===== src/rtl/aes128_pkg.sv =====
// Shared constants, FSM state type, S-box table and GF(2^8) helper for the
// AES-128 key-schedule engine.
package aes128_pkg;

  localparam int NK = 4;
  localparam int NR = 10;
  localparam logic [7:0] RCON_INIT = 8'h01;

  typedef enum logic [0:0] {
    ST_IDLE = 1'b0,
    ST_RUN  = 1'b1
  } state_t;

  // Forward AES S-box, indexed by the input byte
  localparam logic [7:0] SBOX [256] = '{
    8'h63, 8'h7c, 8'h77, 8'h7b, 8'hf2, 8'h6b, 8'h6f, 8'hc5, 8'h30, 8'h01, 8'h67, 8'h2b, 8'hfe, 8'hd7, 8'hab, 8'h76,
    8'hca, 8'h82, 8'hc9, 8'h7d, 8'hfa, 8'h59, 8'h47, 8'hf0, 8'had, 8'hd4, 8'ha2, 8'haf, 8'h9c, 8'ha4, 8'h72, 8'hc0,
    8'hb7, 8'hfd, 8'h93, 8'h26, 8'h36, 8'h3f, 8'hf7, 8'hcc, 8'h34, 8'ha5, 8'he5, 8'hf1, 8'h71, 8'hd8, 8'h31, 8'h15,
    8'h04, 8'hc7, 8'h23, 8'hc3, 8'h18, 8'h96, 8'h05, 8'h9a, 8'h07, 8'h12, 8'h80, 8'he2, 8'heb, 8'h27, 8'hb2, 8'h75,
    8'h09, 8'h83, 8'h2c, 8'h1a, 8'h1b, 8'h6e, 8'h5a, 8'ha0, 8'h52, 8'h3b, 8'hd6, 8'hb3, 8'h29, 8'he3, 8'h2f, 8'h84,
    8'h53, 8'hd1, 8'h00, 8'hed, 8'h20, 8'hfc, 8'hb1, 8'h5b, 8'h6a, 8'hcb, 8'hbe, 8'h39, 8'h4a, 8'h4c, 8'h58, 8'hcf,
    8'hd0, 8'hef, 8'haa, 8'hfb, 8'h43, 8'h4d, 8'h33, 8'h85, 8'h45, 8'hf9, 8'h02, 8'h7f, 8'h50, 8'h3c, 8'h9f, 8'ha8,
    8'h51, 8'ha3, 8'h40, 8'h8f, 8'h92, 8'h9d, 8'h38, 8'hf5, 8'hbc, 8'hb6, 8'hda, 8'h21, 8'h10, 8'hff, 8'hf3, 8'hd2,
    8'hcd, 8'h0c, 8'h13, 8'hec, 8'h5f, 8'h97, 8'h44, 8'h17, 8'hc4, 8'ha7, 8'h7e, 8'h3d, 8'h64, 8'h5d, 8'h19, 8'h73,
    8'h60, 8'h81, 8'h4f, 8'hdc, 8'h22, 8'h2a, 8'h90, 8'h88, 8'h46, 8'hee, 8'hb8, 8'h14, 8'hde, 8'h5e, 8'h0b, 8'hdb,
    8'he0, 8'h32, 8'h3a, 8'h0a, 8'h49, 8'h06, 8'h24, 8'h5c, 8'hc2, 8'hd3, 8'hac, 8'h62, 8'h91, 8'h95, 8'he4, 8'h79,
    8'he7, 8'hc8, 8'h37, 8'h6d, 8'h8d, 8'hd5, 8'h4e, 8'ha9, 8'h6c, 8'h56, 8'hf4, 8'hea, 8'h65, 8'h7a, 8'hae, 8'h08,
    8'hba, 8'h78, 8'h25, 8'h2e, 8'h1c, 8'ha6, 8'hb4, 8'hc6, 8'he8, 8'hdd, 8'h74, 8'h1f, 8'h4b, 8'hbd, 8'h8b, 8'h8a,
    8'h70, 8'h3e, 8'hb5, 8'h66, 8'h48, 8'h03, 8'hf6, 8'h0e, 8'h61, 8'h35, 8'h57, 8'hb9, 8'h86, 8'hc1, 8'h1d, 8'h9e,
    8'he1, 8'hf8, 8'h98, 8'h11, 8'h69, 8'hd9, 8'h8e, 8'h94, 8'h9b, 8'h1e, 8'h87, 8'he9, 8'hce, 8'h55, 8'h28, 8'hdf,
    8'h8c, 8'ha1, 8'h89, 8'h0d, 8'hbf, 8'he6, 8'h42, 8'h68, 8'h41, 8'h99, 8'h2d, 8'h0f, 8'hb0, 8'h54, 8'hbb, 8'h16
  };

  // Multiply by x in GF(2^8) modulo x^8+x^4+x^3+x+1
  function automatic logic [7:0] xtime(input logic [7:0] b);
    return {b[6:0], 1'b0} ^ (b[7] ? 8'h1B : 8'h00);
  endfunction

endpackage


===== src/rtl/aes_sbox.sv =====
// Combinational single-byte AES S-box lookup.
module aes_sbox
  import aes128_pkg::*;
(
  input  logic [7:0] data,
  output logic [7:0] subst
);

  assign subst = SBOX[data];

endmodule


===== src/rtl/aes128_key_expand.sv =====
// Iterative AES-128 key schedule: one round key per clock into eleven
// output registers, sk0 loaded from the cipher key at accept.
module aes128_key_expand
  import aes128_pkg::*;
(
  input  logic         clk,
  input  logic         rst,
  input  logic         start,
  input  logic [127:0] in_key,
  output logic         busy,
  output logic         valid,
  output logic [127:0] sk0,
  output logic [127:0] sk1,
  output logic [127:0] sk2,
  output logic [127:0] sk3,
  output logic [127:0] sk4,
  output logic [127:0] sk5,
  output logic [127:0] sk6,
  output logic [127:0] sk7,
  output logic [127:0] sk8,
  output logic [127:0] sk9,
  output logic [127:0] sk10
);

  state_t state, state_next;
  logic [3:0] round, round_next;
  logic [7:0] rcon, rcon_next;
  logic valid_next;
  logic accept;

  logic [32*NK-1:0] keys [NR+1];
  logic [32*NK-1:0] prev;
  logic [32*NK-1:0] round_key;
  logic [31:0] rot, sub, t;
  logic [31:0] w0, w1, w2, w3;

  assign busy   = (state == ST_RUN);
  assign accept = (state == ST_IDLE) && start;

  // Previous round key comes straight from its register
  always_comb begin
    prev = '0;
    for (int i = 0; i < NR; i++) begin
      if (round == 4'(i + 1)) prev = keys[i];
    end
  end

  assign rot = {prev[23:0], prev[31:24]};

  for (genvar gi = 0; gi < 4; gi++) begin : g_subword
    aes_sbox u_sbox (
      .data  (rot[gi*8 +: 8]),
      .subst (sub[gi*8 +: 8])
    );
  end

  assign t  = sub ^ {rcon, 24'h0};
  assign w0 = prev[127:96] ^ t;
  assign w1 = prev[95:64]  ^ w0;
  assign w2 = prev[63:32]  ^ w1;
  assign w3 = prev[31:0]   ^ w2;
  assign round_key = {w0, w1, w2, w3};

  always_ff @(posedge clk or posedge rst) begin
    if (rst) begin
      state <= ST_IDLE;
      round <= '0;
      rcon  <= RCON_INIT;
      valid <= 1'b0;
    end else begin
      state <= state_next;
      round <= round_next;
      rcon  <= rcon_next;
      valid <= valid_next;
    end
  end

  always_comb begin
    state_next = state;
    round_next = round;
    rcon_next  = rcon;
    valid_next = valid;
    case (state)
      ST_IDLE: begin
        if (start) begin
          state_next = ST_RUN;
          round_next = 4'd1;
          rcon_next  = RCON_INIT;
          valid_next = 1'b0;
        end
      end
      ST_RUN: begin
        round_next = round + 4'd1;
        rcon_next  = xtime(rcon);
        if (round == 4'(NR)) begin
          state_next = ST_IDLE;
          valid_next = 1'b1;
        end
      end
      default: state_next = ST_IDLE;
    endcase
  end

  always_ff @(posedge clk or posedge rst) begin
    if (rst) begin
      for (int i = 0; i <= NR; i++) keys[i] <= '0;
    end else if (accept) begin
      keys[0] <= in_key;
    end else if (state == ST_RUN) begin
      for (int i = 1; i <= NR; i++) begin
        if (round == 4'(i)) keys[i] <= round_key;
      end
    end
  end

  assign sk0  = keys[0];
  assign sk1  = keys[1];
  assign sk2  = keys[2];
  assign sk3  = keys[3];
  assign sk4  = keys[4];
  assign sk5  = keys[5];
  assign sk6  = keys[6];
  assign sk7  = keys[7];
  assign sk8  = keys[8];
  assign sk9  = keys[9];
  assign sk10 = keys[10];

endmodule


===== config.mk =====
export PLATFORM = ihp-sg13g2
export DESIGN_NAME = aes128_key_expand
export DESIGN_NICKNAME = d
export VERILOG_FILES = /design/src/rtl/aes128_pkg.sv /design/src/rtl/aes_sbox.sv /design/src/rtl/aes128_key_expand.sv
export SDC_FILE = /design/constraint.sdc
export NUM_CORES = 2
export LEC_CHECK = 0
export ABC_AREA = 1
export ABC_CLOCK_PERIOD_IN_PS = 39100
export BUFFER_PORTS_ARGS = -buffer_cell sg13g2_buf_2
export CAP_MARGIN = 20
export CORE_MARGIN = 18
export CORE_UTILIZATION = 57
export DETAILED_ROUTE_END_ITERATION = 7
export PLACE_DENSITY_LB_ADDON = 0.3
export SYNTH_ARGS = -nofsm -noshare
export SYNTH_HDL_FRONTEND = slang
export SYNTH_HIERARCHICAL = 1
export SYNTH_SLANG_ARGS = --single-unit

===== constraint.sdc =====
create_clock -name clk -period 39.1 [get_ports clk]
set_clock_uncertainty 0.2 [all_clocks]
set_input_delay 9.775 -clock clk [delete_from_list [all_inputs] [get_ports clk]]
set_output_delay 9.775 -clock clk [all_outputs]
set_load 0.02 [all_outputs]

==> results.toml <==
[critical_path]
cp.depth = 12
cp_max_fo = 8
crit_arrival_ps = 12530
path_buf_inv = 12
slowest_delay_ps = 280
crit_slowest_cell = "buf_1"
rr_endpoint = "sk3[28]"
crit_family = "buffers and inverters"
reg2reg_from = "round[0]"
required_ps = 39150
crit_top_cell = "buf_1"
rrSetupSlack_ps = 32690
path_cells = "buf_2 -> inv_1 -> buf_1 -> buf_1 -> buf_1 -> buf_1 -> buf_1 -> buf_1 -> buf_1 -> buf_1 -> buf_1 -> buf_1"
r2r_cells = 32
critical_path_class = "in -> async"
end_kind = "asynchronous set/reset pin"
critPathLaunchType = "input pin"

[clocking]
cts_tree = "built"
ctsHoldBuffers = 0
ctsRootBufferMaster = "buf_16"
cts.path.max_buffers = 4
cts_sinks = 1422
cts_setup_buffers = 0
clkTransAtPathRegs_ps = 20
cts_resized = 0
clock_latency_ps = 540
cts_buffers = 227
htreeDepth = 5

[route]
wl_per_cell_um = 48.7
vias = 88021
drt_first_pass_iters = 6
viasPerCell = 7.41
final_antenna_net_count = 0
first_iter_violations = 11061
wl_mm = 579
drc = 0

[min_path]
hold_start = "sk10[21]"
hold_class = "reg -> reg"
hold_depth = 2
hold_end = "sk10[21]"

[placed_design]
dp_cells = 11632
placed_area_um2 = 156000
place.gp.congestion = 0.772
hpwl_mm = 482
io_buffer_count = 1540

[logic_synthesis]
synth_simple_gate_area_share = 0.287
synth_top_area_share = 0.485
yosysTopAreaCell = "dfrbpq_1"
synth-seq-cells = 1422
synthMuxAreaShare = 0.0193
ys_seq_area_frac = 0.485
yosys_warnings = 7
synth_xor_area_frac = 0.00162
synth_nets = 9742
ys_top_cells_by_area = "dfrbpq_1, nand2_1, a21oi_1"
avgSynthCellArea_um2 = 15.0
synth.distinct_cells = 38
synthesis.area_um2 = 144000
synth_compound_area_frac = 0.115
synth_comb_area_leader = "simple AND/OR/NAND/NOR gates"
synthCells = 9611

[die]
core_um2 = 250000
die_area_um2 = 290000
num_rows = 132
n_tap_cell = 0
die_w_um = 538
start_util = 0.574
io_pins = 1541
die_h_um = 538

[cells_and_area]
drive_gt1_frac = 0.194
final_common_cell = "nand2_1"
final_cells = 11875
final_area_um2 = 167000
area_delta_synth_final_pct = 16.2
final_cell_mix = "nand2_1, buf_2, dfrbpq_1"
nets = 11992

[global_route]
grtUsagemetal2 = 0.507
grt_use_metal4 = 0.0564
top_usage_layer = "Metal2"
grt_usage = 0.245
gr-total-overflow = 0
use_metal3 = 0.415
grt_max_degree = 17
antenna_found_initial = 2
grt_pass1_wl_mm = 771
grt_pass1_vias = 79486

[timing]
hold_viol = 0
rsz0062_at_grt = "false"
tns_ps = 0
fmax_mhz = 80.1
post-route-min-period_ps = 12480
whs_ps = 97.8
relSlewSlack = 0.497
finalMaxSlewViolations = 0
layout_worst_path_cycle_share = 0.319
setup-violations-final = 0
drv_fanout = 2
worst_pin_slew_ps = 1260

[status]
status = "finished, violations left"
failed_checks = "max-fanout violations"

[job]
max_cap_violations = 0
## synthesized netlist by cell type, drive strengths merged
cell    number
a22oi      196
nor3        84
and2        25
nor2b      153
a21oi     1225
buf        738
xnor2       15
inv        451
nor2      1389
nor4        14
dfrbpq    1422
o21ai      262
nand2     2313
mux2       153
nand2b      92
nand3      947
nand3b       9
or2          5
a21o         2
nand4       48
a221oi      65
xor2         1
and3         2
## metal layers
layer   part of all wire  routed length [um]
Metal4              0.14               81000
Metal2              0.38              218000
Metal3              0.46              264000
Metal5             0.028               16300
## worst max path at each step
stage               slack, ps  from         to
finish                  26620   rst     sk6[5]
global route            26860   rst     sk7[9]
CTS                     26910   rst     sk9[2]
detailed placement      26320   rst  sk10[111]
global placement        26400   rst     sk0[5]
floorplan                5130   rst       busy
## sequential cells by signal, indices dropped and copies added (netlist names)
| signal | count |
|---|---|
| busy | 1 |
| round | 4 |
| sk1 | 128 |
| sk2 | 128 |
| sk0 | 128 |
| valid | 1 |
| sk3 | 128 |
| sk7 | 128 |
| sk6 | 128 |
| sk8 | 128 |
| sk9 | 128 |
| rcon | 8 |
| sk5 | 128 |
| sk10 | 128 |
| sk4 | 128 |
## kinds of logic after synthesis
group | Yosys count
XOR/XNOR | 16
AO/OA/AOI/OAI | 1750
flip-flops | 1422
multiplexers | 153
AND/OR/NAND/NOR | 5081
buffers and inverters | 1189
## worst reg2reg max path: cells and delay by family (launching register included)
family / cells / stage delay (ps)
AND/OR/NAND/NOR: 18 / 3030
buffers and inverters: 9 / 2060
flip-flops: 1 / 310
XOR/XNOR: 1 / 170
AO/OA/AOI/OAI: 4 / 390
## area by class of cell
type,count,area [um2]
fillers,12277,83200
flip-flops and latches,1422,69700
multi-input cells,7000,60800
repair buffers,2759,22800
clock buffers,241,10900
inverters,451,2830
clock inverters,1,7.26
diodes,1,5.44
## through the flow
step           setup slack, ps  utilization
2_1_floorplan             5130            -
3_3_place_gp             26400        0.624
3_5_place_dp             26320        0.624
4_1_cts                  26910        0.668
5_1_grt                  26860        0.668
6_report                 26620        0.668
Power is left out: the tool's default activity adds up to more than one toggle a clock period on the data nets, which glitch-free logic cannot reach.
